This design was run with modified .lib files in place of the original ASAP7 PDK's. Gate delays, capacitances and power were changed (see the excerpt below), so these are not the results of the original ASAP7. The PDK's .lef, .gds and wire RC files are unchanged.

### src/rtl/branch_predictor_pkg.sv
// Shared definitions for the NaiveMIPS branch predictor: address width and
// 2-bit counter encodings.
package branch_predictor_pkg;

  localparam int W_ADDR = 32;

  typedef enum logic [1:0] {
    BP_SNT = 2'b00,
    BP_WNT = 2'b01,
    BP_WT  = 2'b10,
    BP_ST  = 2'b11
  } bp_ctr_e;

  // Fresh allocations start weakly taken; reset leaves every counter weakly not-taken.
  localparam bp_ctr_e BP_CTR_INIT = BP_WT;
  localparam bp_ctr_e BP_CTR_RST  = BP_WNT;

endpackage

### src/rtl/bp_counter.sv
// 2-bit saturating counter next-state logic used on the predictor update path.
module bp_counter
  import branch_predictor_pkg::*;
(
  input  logic [1:0] ctr,
  input  logic       taken,
  output logic [1:0] ctr_next
);

  always_comb begin
    ctr_next = ctr;
    if (taken) begin
      if (ctr != BP_ST) ctr_next = ctr + 2'd1;
    end else begin
      if (ctr != BP_SNT) ctr_next = ctr - 2'd1;
    end
  end

endmodule

### src/rtl/branch_predictor.sv
// Direct-mapped tagged branch predictor: combinational lookup in IF, training from ID.
// Define BP_GSHARE_EN to XOR the index with a global history register (gshare).
module branch_predictor
  import branch_predictor_pkg::*;
#(
  parameter int ENTRIES = 64,
  parameter int TAG_W   = 8,
  parameter int GHR_W   = 6
) (
  input  logic                       clk,
  input  logic                       rst,
  input  logic [W_ADDR-1:0]          lookup_pc,
  output logic                       pred_taken,
  output logic [W_ADDR-1:0]          pred_addr,
  output logic [$clog2(ENTRIES)-1:0] pred_idx,
  input  logic                       upd_en,
  input  logic [W_ADDR-1:0]          upd_pc,
  input  logic [$clog2(ENTRIES)-1:0] upd_idx,
  input  logic                       upd_taken,
  input  logic [W_ADDR-1:0]          upd_addr
);

  localparam int IDX_W  = $clog2(ENTRIES);
  localparam int TAG_LO = IDX_W + 2;

  // Flop arrays rather than block RAM: the lookup is read asynchronously.
  logic              valid_reg  [ENTRIES];
  logic [1:0]        ctr_reg    [ENTRIES];
  logic [TAG_W-1:0]  tag_reg    [ENTRIES];
  logic [W_ADDR-1:0] target_reg [ENTRIES];

  logic [IDX_W-1:0] lookup_idx;
  logic [TAG_W-1:0] lookup_tag;
  logic [TAG_W-1:0] upd_tag;
  logic             lookup_hit;
  logic             upd_hit;
  logic [1:0]       ctr_next;
  logic             unused_bits;

`ifdef BP_GSHARE_EN
  logic [GHR_W-1:0] ghr_reg;

  always_ff @(posedge clk or posedge rst) begin
    if (rst) begin
      ghr_reg <= '0;
    end else if (upd_en) begin
      ghr_reg <= {ghr_reg[GHR_W-2:0], upd_taken};
    end
  end

  assign lookup_idx = lookup_pc[IDX_W+1:2] ^ IDX_W'(ghr_reg);
`else
  localparam int GHR_W_UNUSED = GHR_W;

  assign lookup_idx = lookup_pc[IDX_W+1:2];
`endif

  assign lookup_tag = lookup_pc[TAG_LO+TAG_W-1:TAG_LO];
  assign upd_tag    = upd_pc[TAG_LO+TAG_W-1:TAG_LO];

  assign lookup_hit = valid_reg[lookup_idx] && (tag_reg[lookup_idx] == lookup_tag);
  assign pred_taken = lookup_hit && ctr_reg[lookup_idx][1];
  assign pred_addr  = pred_taken ? target_reg[lookup_idx] : lookup_pc + 32'd4;
  assign pred_idx   = lookup_idx;

  // The update index comes from the pipeline, so it already includes any history hashing.
  assign upd_hit = valid_reg[upd_idx] && (tag_reg[upd_idx] == upd_tag);

  // PC bits outside the index/tag fields never affect the table.
  assign unused_bits = ^upd_pc;

  bp_counter u_counter (
    .ctr      (ctr_reg[upd_idx]),
    .taken    (upd_taken),
    .ctr_next (ctr_next)
  );

  always_ff @(posedge clk or posedge rst) begin
    if (rst) begin
      for (int i = 0; i < ENTRIES; i++) begin
        valid_reg[i] <= 1'b0;
        ctr_reg[i]   <= BP_CTR_RST;
      end
    end else if (upd_en) begin
      if (upd_hit) begin
        ctr_reg[upd_idx] <= ctr_next;
      end else if (upd_taken) begin
        valid_reg[upd_idx] <= 1'b1;
        ctr_reg[upd_idx]   <= BP_CTR_INIT;
      end
    end
  end

  // Tag and target are qualified by valid, so they carry no reset.
  always_ff @(posedge clk) begin
    if (upd_en && upd_taken) begin
      tag_reg[upd_idx]    <= upd_tag;
      target_reg[upd_idx] <= upd_addr;
    end
  end

endmodule

### config.mk
export PLATFORM = asap7
export DESIGN_NAME = branch_predictor
export DESIGN_NICKNAME = d
export VERILOG_FILES = /design/src/rtl/branch_predictor_pkg.sv /design/src/rtl/bp_counter.sv /design/src/rtl/branch_predictor.sv
export SDC_FILE = /design/constraint.sdc
export NUM_CORES = 2
export LEC_CHECK = 0
export BUFFER_PORTS_ARGS = -buffer_cell BUFx2_ASAP7_75t_R
export CAP_MARGIN = 20
export CORE_MARGIN = 1.5
export CORE_UTILIZATION = 50
export CORNER = TC
export DETAILED_ROUTE_END_ITERATION = 16
export HOLD_SLACK_MARGIN = 12.0
export PLACE_DENSITY_LB_ADDON = 0.1
export SETUP_SLACK_MARGIN = 20.0
export SYNTH_ARGS = -nofsm -noshare
export SYNTH_HDL_FRONTEND = slang
export SYNTH_HIERARCHICAL = 1
export SYNTH_MINIMUM_KEEP_SIZE = 0
export SYNTH_SLANG_ARGS = --single-unit
export TC_NLDM_LIB_FILES = /design/modified/asap7sc7p5t_AO_RVT_TT_nldm_211120.lib /design/modified/asap7sc7p5t_INVBUF_RVT_TT_nldm_220122.lib /design/modified/asap7sc7p5t_OA_RVT_TT_nldm_211120.lib /design/modified/asap7sc7p5t_SIMPLE_RVT_TT_nldm_211120.lib /design/modified/asap7sc7p5t_SEQ_RVT_TT_nldm_220123.lib
### constraint.sdc
# times in ps, capacitances in fF
create_clock -name clk -period 2860 [get_ports clk]
set_input_delay 286 -clock clk [delete_from_list [all_inputs] [get_ports clk]]
set_output_delay 286 -clock clk [all_outputs]
set_load 2 [all_outputs]
### asap7_excerpts/config.mk
# Some lines of asap7/config.mk
# The design's config.mk overrides what is set with ?=.
export DONT_USE_CELLS          = *x1p*_ASAP7* *xp*_ASAP7*
export DONT_USE_CELLS          += SDF* ICG*
export PLACE_DENSITY ?= 0.60
export MIN_ROUTING_LAYER       ?= M2
export MIN_CLK_ROUTING_LAYER   ?= M4
export MAX_ROUTING_LAYER       ?= M7
### asap7_excerpts/tech.lef
# Some lines of asap7/lef/asap7_tech_1x_201209.lef
LAYER M1
  TYPE ROUTING ;
  DIRECTION VERTICAL ;
  PITCH 0.036 ;
  WIDTH 0.018 ;
END M1
LAYER M2
  TYPE ROUTING ;
  DIRECTION HORIZONTAL ;
  WIDTH 0.018 ;
  PITCH 0.045 0.036 ;
END M2
LAYER M3
  TYPE ROUTING ;
  DIRECTION VERTICAL ;
  PITCH 0.036 ;
  WIDTH 0.018 ;
END M3
LAYER M4
  TYPE ROUTING ;
  DIRECTION HORIZONTAL ;
  PITCH 0.048 ;
  WIDTH 0.024 ;
END M4
LAYER M5
  TYPE ROUTING ;
  DIRECTION VERTICAL ;
  PITCH 0.048 ;
  WIDTH 0.024 ;
END M5
LAYER M6
  TYPE ROUTING ;
  DIRECTION HORIZONTAL ;
  PITCH 0.064 ;
  WIDTH 0.032 ;
END M6
LAYER M7
  TYPE ROUTING ;
  DIRECTION VERTICAL ;
  PITCH 0.064 ;
  WIDTH 0.032 ;
  TYPE ROUTING ;
  DIRECTION VERTICAL ;
END M7
# Some lines of asap7/lef/asap7sc7p5t_28_R_1x_220121a.lef
SITE asap7sc7p5t
  CLASS CORE ;
  SIZE 0.054 BY 0.270 ;
END asap7sc7p5t
### asap7_excerpts/setRC.tcl
# Some lines of asap7/setRC.tcl
# kohm/um and fF/um, for estimates until the routed wires are extracted.
set_layer_rc -layer M2 -resistance 4.62311E-02 -capacitance 1.84542E-01
set_layer_rc -layer M3 -resistance 3.63251E-02 -capacitance 1.53955E-01
set_layer_rc -layer M4 -resistance 2.03083E-02 -capacitance 1.89434E-01
set_layer_rc -layer M5 -resistance 1.93005E-02 -capacitance 1.71593E-01
set_layer_rc -layer M6 -resistance 1.18619E-02 -capacitance 1.76146E-01
set_layer_rc -layer M7 -resistance 1.25311E-02 -capacitance 1.47030E-01
set_wire_rc -signal -resistance 3.23151E-02 -capacitance 1.73323E-01
set_wire_rc -clock -resistance 5.13971E-02 -capacitance 1.44549E-01
### asap7_excerpts/modified/cells.lib
/* Modified .lib (not the original ASAP7 values) */
/* Excerpt of the modified library that the flow read. Cells: for some kinds of gate, the type with
   the most total area after synthesis. Some cells of the worst setup path after synthesis are
   included. Delay tables are given for some arcs of that path, cut to the rows and columns near its
   slews and loads. Where several tables fit an arc's edges, the slowest sets its delay; tables that
   set no delay on this path are left out. Further tables are examples, with their first few index
   points only. All files have the units and conditions of the first. Other cells, attributes and
   tables are omitted. */
/* /design/modified/asap7sc7p5t_AO_RVT_TT_nldm_211120.lib (modified) */
library (asap7sc7p5t_AO_RVT_TT_nldm_211120) {
  delay_model : table_lookup;
  capacitive_load_unit (1,ff);
  leakage_power_unit : "1pW";
  time_unit : "1ps";
  voltage_unit : "1V";
  nom_voltage : 0.7;
  lu_table_template (delay_template_7x7_x1) {
    variable_1 : input_net_transition;
    variable_2 : total_output_net_capacitance;
  }
  power_lut_template (power_template_7x7_x1) {
    variable_1 : input_transition_time;
    variable_2 : total_output_net_capacitance;
  }
  cell (AO21x1_ASAP7_75t_R) {
    area : 0.08748;
    leakage_power () {
      value : 112.84;
    }
    pin (Y) {
      direction : output;
      function : "(A1 * A2) + (B)";
      timing () {
        related_pin : "A1";
        timing_sense : positive_unate;
        timing_type : combinational;
        cell_rise (delay_template_7x7_x1) {
          index_1 ("5, 10");
          index_2 ("0.72, 1.44");
          values ( \
            "21.877, 26.171", \
            "23.3307, 27.6225" \
          );
        }
      }
      internal_power () {
        related_pin : "B";
        when : "(!A1 * !A2)";
        rise_power (power_template_7x7_x1) {
          index_1 ("5, 10");
          index_2 ("0.72, 1.44, 2.88");
          values ( \
            "0.106126, 0.110382, 0.113867", \
            "0.101758, 0.105774, 0.109387" \
          );
        }
      }
    }
    pin (A1) {
      direction : input;
      capacitance : 0.589387;
    }
    pin (A2) {
      direction : input;
      capacitance : 0.604221;
    }
    pin (B) {
      direction : input;
      capacitance : 0.604981;
    }
  }
}
/* /design/modified/asap7sc7p5t_INVBUF_RVT_TT_nldm_220122.lib (modified) */
library (asap7sc7p5t_INVBUF_RVT_TT_nldm_211120) {
  lu_table_template (delay_template_7x7_x1) {
    variable_1 : input_net_transition;
    variable_2 : total_output_net_capacitance;
  }
  cell (BUFx2_ASAP7_75t_R) {
    area : 0.0729;
    leakage_power () {
      value : 100.955;
    }
    pin (Y) {
      direction : output;
      function : "A";
    }
    pin (A) {
      direction : input;
      capacitance : 0.673192;
    }
  }
  cell (BUFx6f_ASAP7_75t_R) {
    area : 0.1458;
    pin (Y) {
      direction : output;
      function : "A";
      timing () {
        related_pin : "A";
        timing_sense : positive_unate;
        timing_type : combinational;
        cell_rise (delay_template_7x7_x1) {
          index_1 ("5, 10, 20, 40");
          index_2 ("5.76, 11.52");
          values ( \
            "20.7036, 25.8491", \
            "22.792, 27.9449", \
            "26.78, 31.9115", \
            "32.9007, 38.0886" \
          );
        }
      }
    }
    pin (A) {
      direction : input;
      capacitance : 1.51562;
    }
  }
  cell (INVx1_ASAP7_75t_R) {
    area : 0.04374;
    leakage_power () {
      value : 64.4601;
    }
    pin (Y) {
      direction : output;
      function : "!A";
      timing () {
        related_pin : "A";
        timing_sense : negative_unate;
        timing_type : combinational;
        cell_rise (delay_template_7x7_x1) {
          index_1 ("5, 10");
          index_2 ("0.72, 1.44");
          values ( \
            "8.35765, 11.9079", \
            "10.5262, 14.0552" \
          );
        }
      }
    }
    pin (A) {
      direction : input;
      capacitance : 0.576533;
    }
  }
}
/* /design/modified/asap7sc7p5t_OA_RVT_TT_nldm_211120.lib (modified) */
library (asap7sc7p5t_OA_RVT_TT_nldm_211120) {
  lu_table_template (delay_template_7x7_x1) {
    variable_1 : input_net_transition;
    variable_2 : total_output_net_capacitance;
  }
  cell (OA211x2_ASAP7_75t_R) {
    area : 0.11664;
    leakage_power () {
      value : 107.743;
    }
    pin (Y) {
      direction : output;
      function : "(A1 * B * C) + (A2 * B * C)";
    }
    pin (A1) {
      direction : input;
      capacitance : 0.463687;
    }
    pin (A2) {
      direction : input;
      capacitance : 0.491063;
    }
    pin (B) {
      direction : input;
      capacitance : 0.374121;
    }
    pin (C) {
      direction : input;
      capacitance : 0.384231;
    }
  }
  cell (OA22x2_ASAP7_75t_R) {
    area : 0.1458;
    pin (Y) {
      direction : output;
      function : "(A1 * B1) + (A1 * B2) + (A2 * B1) + (A2 * B2)";
      timing () {
        related_pin : "B2";
        timing_sense : positive_unate;
        timing_type : combinational;
        when : "(A1 * !A2 * !B1)";
        cell_fall (delay_template_7x7_x1) {
          index_1 ("20, 40");
          index_2 ("1.44, 2.88");
          values ( \
            "35.9246, 40.2245", \
            "43.3897, 47.6913" \
          );
        }
      }
    }
    pin (A1) {
      direction : input;
      capacitance : 0.519873;
    }
    pin (A2) {
      direction : input;
      capacitance : 0.55657;
    }
    pin (B1) {
      direction : input;
      capacitance : 0.475144;
    }
    pin (B2) {
      direction : input;
      capacitance : 0.526926;
    }
  }
}
/* /design/modified/asap7sc7p5t_SIMPLE_RVT_TT_nldm_211120.lib (modified) */
library (asap7sc7p5t_SIMPLE_RVT_TT_nldm_211120) {
  lu_table_template (delay_template_7x7_x1) {
    variable_1 : input_net_transition;
    variable_2 : total_output_net_capacitance;
  }
  power_lut_template (power_template_7x7_x1) {
    variable_1 : input_transition_time;
    variable_2 : total_output_net_capacitance;
  }
  cell (AND2x2_ASAP7_75t_R) {
    area : 0.08748;
    leakage_power () {
      value : 109.344;
    }
    pin (Y) {
      direction : output;
      function : "(A * B)";
      timing () {
        related_pin : "A";
        timing_sense : positive_unate;
        timing_type : combinational;
        cell_rise (delay_template_7x7_x1) {
          index_1 ("5, 10, 20");
          index_2 ("1.44, 2.88");
          values ( \
            "20.6027, 24.4018", \
            "21.8869, 25.6746", \
            "24.3346, 28.1157" \
          );
        }
      }
    }
    pin (A) {
      direction : input;
      capacitance : 0.594491;
    }
    pin (B) {
      direction : input;
      capacitance : 0.647376;
    }
  }
  cell (MAJx2_ASAP7_75t_R) {
    area : 0.13122;
    leakage_power () {
      value : 171.078;
    }
    pin (Y) {
      direction : output;
      function : "(A * B) + (A * C) + (B * C)";
      timing () {
        related_pin : "A";
        timing_sense : positive_unate;
        timing_type : combinational;
        cell_rise (delay_template_7x7_x1) {
          index_1 ("5, 10");
          index_2 ("1.44, 2.88, 5.76");
          values ( \
            "18.5355, 21.8246, 27.4092", \
            "19.7973, 23.0798, 28.6641" \
          );
        }
      }
    }
    pin (A) {
      direction : input;
      capacitance : 0.752999;
    }
    pin (B) {
      direction : input;
      capacitance : 1.42091;
    }
    pin (C) {
      direction : input;
      capacitance : 1.20835;
    }
  }
  cell (NAND2x1_ASAP7_75t_R) {
    area : 0.08748;
    leakage_power () {
      value : 116.781;
    }
    pin (Y) {
      direction : output;
      function : "(!A) + (!B)";
      timing () {
        related_pin : "B";
        timing_sense : negative_unate;
        timing_type : combinational;
        cell_rise (delay_template_7x7_x1) {
          index_1 ("5, 10, 20");
          index_2 ("0.72, 1.44");
          values ( \
            "12.3759, 16.8794", \
            "14.9381, 19.3578", \
            "19.5633, 24.6665" \
          );
        }
      }
    }
    pin (A) {
      direction : input;
      capacitance : 0.940674;
    }
    pin (B) {
      direction : input;
      capacitance : 0.940814;
    }
  }
  cell (NOR2x1_ASAP7_75t_R) {
    area : 0.08748;
    leakage_power () {
      value : 99.296;
    }
    pin (Y) {
      direction : output;
      function : "(!A * !B)";
      timing () {
        related_pin : "A";
        timing_sense : negative_unate;
        timing_type : combinational;
        cell_rise (delay_template_7x7_x1) {
          index_1 ("5, 10, 20");
          index_2 ("0.72, 1.44");
          values ( \
            "9.11622, 11.872", \
            "10.5931, 13.3707", \
            "12.938, 16.0287" \
          );
        }
      }
      internal_power () {
        related_pin : "B";
        rise_power (power_template_7x7_x1) {
          index_1 ("5, 10");
          index_2 ("0.72, 1.44, 2.88");
          values ( \
            "0.266855, 0.272085, 0.275843", \
            "0.258394, 0.266442, 0.268674" \
          );
        }
      }
    }
    pin (A) {
      direction : input;
      capacitance : 1.21165;
    }
    pin (B) {
      direction : input;
      capacitance : 1.23079;
    }
  }
  cell (OR3x1_ASAP7_75t_R) {
    area : 0.08748;
    leakage_power () {
      value : 73.102;
    }
    pin (Y) {
      direction : output;
      function : "(A) + (B) + (C)";
    }
    pin (A) {
      direction : input;
      capacitance : 0.591509;
    }
    pin (B) {
      direction : input;
      capacitance : 0.553062;
    }
    pin (C) {
      direction : input;
      capacitance : 0.553348;
    }
  }
  cell (OR5x1_ASAP7_75t_R) {
    area : 0.11664;
    pin (Y) {
      direction : output;
      function : "(A) + (B) + (C) + (D) + (E)";
      timing () {
        related_pin : "D";
        timing_sense : positive_unate;
        timing_type : combinational;
        cell_fall (delay_template_7x7_x1) {
          index_1 ("5, 10");
          index_2 ("0.72, 1.44");
          values ( \
            "48.2661, 53.1484", \
            "49.492, 54.3992" \
          );
        }
      }
    }
    pin (A) {
      direction : input;
      capacitance : 0.516661;
    }
    pin (B) {
      direction : input;
      capacitance : 0.469667;
    }
    pin (C) {
      direction : input;
      capacitance : 0.468006;
    }
    pin (D) {
      direction : input;
      capacitance : 0.468636;
    }
    pin (E) {
      direction : input;
      capacitance : 0.505944;
    }
  }
  cell (TIEHIx1_ASAP7_75t_R) {
    area : 0.04374;
    leakage_power () {
      value : 0.701466;
    }
    pin (H) {
      direction : output;
      function : "1";
    }
  }
  cell (XNOR2x2_ASAP7_75t_R) {
    area : 0.16038;
    leakage_power () {
      value : 248.364;
    }
    pin (Y) {
      direction : output;
      function : "(A * B) + (!A * !B)";
      timing () {
        related_pin : "B";
        timing_sense : negative_unate;
        timing_type : combinational;
        when : "!A";
        cell_fall (delay_template_7x7_x1) {
          index_1 ("20, 40, 80");
          index_2 ("1.44, 2.88");
          values ( \
            "30.5906, 33.5064", \
            "33.7294, 36.6414", \
            "38.2329, 41.1238" \
          );
        }
      }
    }
    pin (A) {
      direction : input;
      capacitance : 1.26445;
    }
    pin (B) {
      direction : input;
      capacitance : 1.22245;
    }
  }
}
/* /design/modified/asap7sc7p5t_SEQ_RVT_TT_nldm_220123.lib (modified) */
library (asap7sc7p5t_SEQ_RVT_TT_nldm_220123) {
  lu_table_template (delay_template_7x7) {
    variable_1 : input_net_transition;
    variable_2 : total_output_net_capacitance;
  }
  power_lut_template (passive_power_template_7x1) {
    variable_1 : input_transition_time;
  }
  cell (DFFHQNx1_ASAP7_75t_R) {
    area : 0.2916;
    leakage_power () {
      value : 300.955;
    }
    pin (QN) {
      direction : output;
      function : "IQN";
      timing () {
        related_pin : "CLK";
        timing_sense : non_unate;
        timing_type : rising_edge;
        cell_rise (delay_template_7x7) {
          index_1 ("5, 10, 20");
          index_2 ("0.72, 1.44");
          values ( \
            "51.1053, 56.4168", \
            "52.9863, 58.3038", \
            "56.5379, 61.8568" \
          );
        }
      }
    }
    pin (CLK) {
      direction : input;
      capacitance : 0.465241;
      internal_power () {
        when : "(!D * !QN)";
        fall_power (passive_power_template_7x1) {
          index_1 ("5, 10, 20");
          values ( \
            "0.539407, 0.536181, 0.530636" \
          );
        }
      }
    }
    pin (D) {
      direction : input;
      capacitance : 0.547646;
    }
    ff (IQN,IQNN) {
      clocked_on : "CLK";
      next_state : "!D";
    }
  }
}
Results with the modified .lib:
# Word level (Yosys, flattened, before mapping)
# Memory sizes are Yosys's and may differ from the RTL's.
# Index checks and enable logic that the tools add are counted.
# word_totals
latchBits	0
mem_count	2
register_bits	192
mem_bits_rw	2560
in_bits	106
word_cells	180
output_inout_bits	39
rom_bits	0
# op_classes
order_cmp	3
eq_ne	3
n_mul	0
add_sub_neg	3
muxes	25
n_reduce_logical	9
div	0
n_bitwise	7
n_shift	0
# mem_list
memory	words	width	read_ports	rd_clocked_by_memory_dff	write_ports	line	text
target_reg	64	32	1	0	1	branch_predictor.sv:30	logic [W_ADDR-1:0] target_reg [ENTRIES];
tag_reg	64	8	2	0	1	branch_predictor.sv:29	logic [TAG_W-1:0] tag_reg [ENTRIES];
# op_table
operator	n
128-bit two-way mux	2
128-bit bitwise mux	1
64-bit OR	2
64-bit AND	1
64-bit inverter	1
32-bit by 3-bit adder with 32-bit output (second input constant)	1
32-bit two-way mux	1
2-bit binary-select mux with 6-bit select	2
8-bit == test	2
2-bit two-way mux	8
7-bit greater-or-equal comparator (second input constant)	2
6-bit inverter with 7-bit output	2
1-bit binary-select mux with 6-bit select	2
2-bit demux with 6-bit select	1
7-bit by 1-bit less-than comparator with 1-bit output (second input constant)	1
1-bit two-way mux	7
1-bit demux with 6-bit select	1
1-bit logical AND	5
2-bit nonzero test	2
3-bit AND reduction	1
2-bit by 1-bit adder with 2-bit output (second input constant)	1
2-bit inequality test (second input constant)	1
2-bit AND reduction	1
2-bit by 1-bit subtractor with 2-bit output (second input constant)	1
1-bit inverter	1

# Depth between registers and ports, before layout
# depth
word_depth	9
mapped_depth	16
ltp_nobuf	11

# Hierarchy
# Netlist, hierarchy kept.
# by_module_without_submodules
module	n_inst	area_per_inst_um2	cells_each	seq_area_each_um2
branch_predictor	1	2006.354	16037	819.279
bp_counter	1	0.321	3	0.000

# Worst setup path before layout
# No wires, ideal clock.
# synth_timing
path_type	input to output
startpoint	in lookup_pc[2]
endpoint	out pred_addr[29]
arrival_time_ps	812.2
path_slack_ps	1761.8
path_buffers	4
required_time_ps	2574.0
cell_stages	14
path_cell_list	BUFx6f > BUFx6f > BUFx2 > NAND2x1 > OA211x2 > OR3x1 > OA211x2 > OA33x2 > NAND2x1 > XNOR2x2 > OR5x1 > OR5x1 > BUFx2 > OA22x2
# synth_between
elab_chain_cells	7
elab_cells_between_ends	14
classes_between	1 x add/sub; 1 x eq/ne; 7 x mux; 1 x bitwise; 2 x reduce/logical; 2 x memory
# synth_lines
element	line	text
start, declared	branch_predictor.sv:12	input logic [W_ADDR-1:0] lookup_pc,
branches (longest 6 deep; another with memory 64 x 8 bit)	-	
32-bit two-way mux *	branch_predictor.sv:63	assign pred_addr = pred_taken ? target_reg[lookup_idx] : lookup_pc + 32'd4;
end, declared	branch_predictor.sv:14	output logic [W_ADDR-1:0] pred_addr,
# Mark *: on every way between the ends. The select of a mux whose other input is x is not followed.

# Worst setup path in the final report
# layout_timing
startpoint	in lookup_pc[3]
endpoint	out pred_addr[24]
# The elaborated chain is that of the path after synthesis.

# Cells and area after synthesis, for the excerpt's cell types
# synth_cell_usage
cell	n	area_um2
DFFHQNx1	2560	746.496
AO21x1	3244	283.785
NOR2x1	2032	177.759
OA211x2	1187	138.452
BUFx2	1567	114.234
AND2x2	1068	93.429
NAND2x1	1015	88.792
OR3x1	567	49.601
INVx1	968	42.340
OA22x2	131	19.100
XNOR2x2	28	4.491
BUFx6f	15	2.187
OR5x1	5	0.583
MAJx2	2	0.262
TIEHIx1	1	0.044
types not in the excerpt (38)	1650	245.119
all cells	16040	2006.675

# Cell delays on the worst setup path before layout
# No wires, ideal clock.
# synth_launch
path_type	input to output
input_arrival_ps	286.0
# synth_path_arcs
cell	pins	edges	input_slew_ps	load_fF	cell_delay_ps	t_out_ps
BUFx6f	A -> Y	rise -> rise	0.0	9.89	22.3	308.3
BUFx6f	A -> Y	rise -> rise	22.7	7.75	29.4	337.7
BUFx2	A -> Y	rise -> rise	19.2	8.22	43.8	381.5
NAND2x1	B -> Y	rise -> fall	47.9	0.38	16.9	398.4
OA211x2	C -> Y	fall -> fall	20.0	0.55	46.3	444.7
OR3x1	C -> Y	fall -> fall	14.7	0.38	30.6	475.3
OA211x2	C -> Y	fall -> fall	10.9	0.46	42.3	517.6
OA33x2	A2 -> Y	fall -> fall	14.3	0.94	48.0	565.6
NAND2x1	B -> Y	fall -> rise	18.3	1.22	22.3	587.9
XNOR2x2	B -> Y	rise -> fall	28.2	0.94	30.9	618.8
OR5x1	D -> Y	fall -> fall	8.3	0.51	47.6	666.4
OR5x1	E -> Y	fall -> fall	15.7	2.62	62.8	729.1
BUFx2	A -> Y	fall -> fall	32.1	5.33	42.7	771.9
OA22x2	B2 -> Y	fall -> fall	27.4	2.00	40.4	812.2
# synth_path_end
arrival_time_ps	812.2
required_time_ps	2574.0
path_slack_ps	1761.8

Results with the modified .lib:
==> flow_summary.toml <==
[die]
io_pins = 145
rows = 234
initial_core_util_pct = 50.2
dieWidth_um = 66.4
die_area_sq_um = 4400
core_sq_um = 4000
die_h_um = 66.4

[worst_setup_path]
endpoint_kind = "output pin"
path_max_fanout = 79
path_class = "input pin to output pin"
required_ps = 2574
crit_arrival_ps = 1521
cp-start-kind = "input pin"

[routing]
wl_um = 64100
antenna_left = 0
vias = 151000
drc = 0
drtIter0Drc = 4235
first_pass_iters = 7
vias_per_cell = 9.44
wl_per_cell_um = 4.00

[sta]
tns_ps = 0
maxSlewViolCount = 59
finalHoldViolations = 0
fmax_ghz = 0.553
clock_skew_ps = 15.0
slew_headroom_pct = -6.99
worstMarginPinSlew_ps = 342
rsz0062_at_grt = "false"
period_minus_slack_ps = 1807
finalCritPeriodShare_pct = 63.2
finalSetupViolations = 0

[pwr]
power_leakage_nw = 1830
swShare_pct = 26.7
p_sw_uw = 795
peakVddDrop_uv = 817
internal-power_mw = 2.18
pwr-share-clk_pct = 33.5
combinationalPowerShare_pct = 20.1
sequentialPowerShare_pct = 46.4
power_density_nw_per_um2 = 1470
power_mw = 2.98

[grt]
grt_pass1_vias = 128000
grt_max_degree = 116
track_usage_pct = 16.6
grt_pass1_wl_um = 87200
gr-total-overflow = 0

[logic_synthesis]
synth-seq-cells = 2752
synthesis.area_sq_um = 2010
synth.avg_cell_area_sq_um = 0.125
synth_cell_types = 53
synth_xor_area_share_pct = 0.248
yosys.area_share.simple_pct = 22.5
synthAdderAreaFrac_pct = 0.0131
synth-seq-area-share_pct = 40.8
netlist_instances = 16000
synth-compound-area-share_pct = 28.1
async_flop_share_pct = 6.98
yosysWarnings = 33
synth_comb_area_leader = "compound AO/OA/AOI/OAI gates"
synth_flop_cell = "DFFHQNx1"

[outcome]
outcome = "finished, violations left"
violations = "slew limit"

[placement]
gp_congestion = 0.616
place_hpwl_um = 37800
place_area_sq_um = 1960
dp_cells = 15800
port_buffers = 120

[cells_and_area]
syn2layout_area_growth_pct = 1.12
layout-drive-gt1-share_pct = 23.5
layout.nets = 15300
final-instance-count-excl-fill = 16000
largest_register_ffs = 2048
stdcell_area_sq_um = 2030
diodes = 0

[cts]
cts_resized = 0
clockBufferDepth = 4
cts_tree = "built"
clk_pin_slew_ps = 21
postCtsHoldBufs = 0
cts_root_buf = "BUFx16f"
insertion_delay_ps = 166
htreeDepth = 4
cts_made_buffers = 136
cts_setup_buffers = 0
cts.sinks = 2752

[run]
cap_violations = 0

[hold_path]
hp-class = "flop to flop"
[per-layer routing]
metal / vias to the layer above / wire length, um / share of wire, % / GRT usage (%)
M1: 52300 / - / - / -
M5: 86 / 2290 / 3.6 / 3.62
M7: - / 7 / 0.011 / 0.0124
M3: 13200 / 29800 / 47 / 33.2
M4: 1328 / 9740 / 15 / 6.17
M2: 84200 / 22100 / 34 / 38.0
M6: 6 / 146 / 0.23 / 0.233
[area by class of cell]
class,instances,area (sq um)
Sequential cell,2752,819
Clock inverter,50,4.23
Inverter,971,42.9
Clock buffer,176,64.0
Fill cell,19600,1970
Timing Repair Buffer,508,49.2
Tie cell,192,8.40
Tap cell,704,20.5
Multi-Input combinational cell,10700,1020
[cells in the mapped netlist, drive strengths merged, types with 30 or more instances]
master,number,area (sq um)
DFFHQN,2560,746
OA33,60,8.75
AND2,1068,93.4
OA21,254,25.9
AO221,77,11.2
OA211,1187,138
INV,971,42.5
AND4,118,12.0
AND3,166,14.5
OAI22,46,6.71
OR3,568,49.7
BUF,1660,124
NAND2,1041,92.6
AOI211,30,5.25
DFFASRHQN,192,72.8
AO21,3244,284
NOR2,2033,178
OA22,131,19.1
OAI21,368,42.9
OR2,39,3.41
[kinds of logic (layout without fill, tap and decap cells)]
kind of cell	after synthesis	after routing
buf+inv	2631	1705
flops	2752	2752
xor+xnor	31	31
simple gates	5092	5092
other cells	1	192
fa+ha+maj	2	2
compound gates	5531	5531
[cell usage in the layout, fill, tap and decap left out, drive strengths merged, types with 368 or more instances in the layout]
master / instances
OAI21: 368
AND2: 1068
INV: 1020
AO21: 3244
BUF: 684
NAND2: 1041
DFFHQN: 2560
OA211: 1187
NOR2: 2033
OR3: 568
[power by group through the flow]
stage | combinational [mW] | sequential, mW | clock [mW]
after floorplan | 0.536 | 1.41 | 0
final | 0.598 | 1.38 | 0.997
after CTS | 0.591 | 1.38 | 0.996
after detailed placement | 0.588 | 1.42 | 0
after global placement | 0.583 | 1.42 | 0
after global routing | 0.620 | 1.39 | 1.03
[stage by stage]
step / util [%] / hold slack (ps) / setup WS, ps
after global placement: 49.0 / 67.4 / 1146
after CTS: 50.7 / 68.0 / 1143
after floorplan: - / 64.7 / 1559
after global routing: 50.7 / 69.5 / 1078
after detailed placement: 49.0 / 68.0 / 1146
final: 50.7 / 68.9 / 1053
[path summary, 6_finish.rpt]
path	depth (start not counted)	start	to	slack [ps]
setup / recovery	16	lookup_pc[3]	pred_addr[24]	1053
hold reg to reg	1	valid_reg[40]	valid_reg[40]	69
min in group asynchronous	2	rst	ctr_reg[65]	156
hold / removal	1	valid_reg[40]	valid_reg[40]	69
setup reg to reg	12	tag_reg[45][4]	ctr_reg[91]	2014
max in group asynchronous	3	rst	ctr_reg[104]	2434
[critical path, stage by stage]
cell and delay, ps:
BUFx8 35, BUFx6f 54, BUFx3 137, BUFx3 121, NAND2x1 27, OA211x2 57, OR3x1 37, NAND3x1 31
AO33x2 64, NOR3x1 26, OR5x1 48, OR5x1 148, BUFx3 114, NAND2x1 59, OA21x2 36, BUFx2 28
No activity file was read; power rests on OpenSTA's default activity.
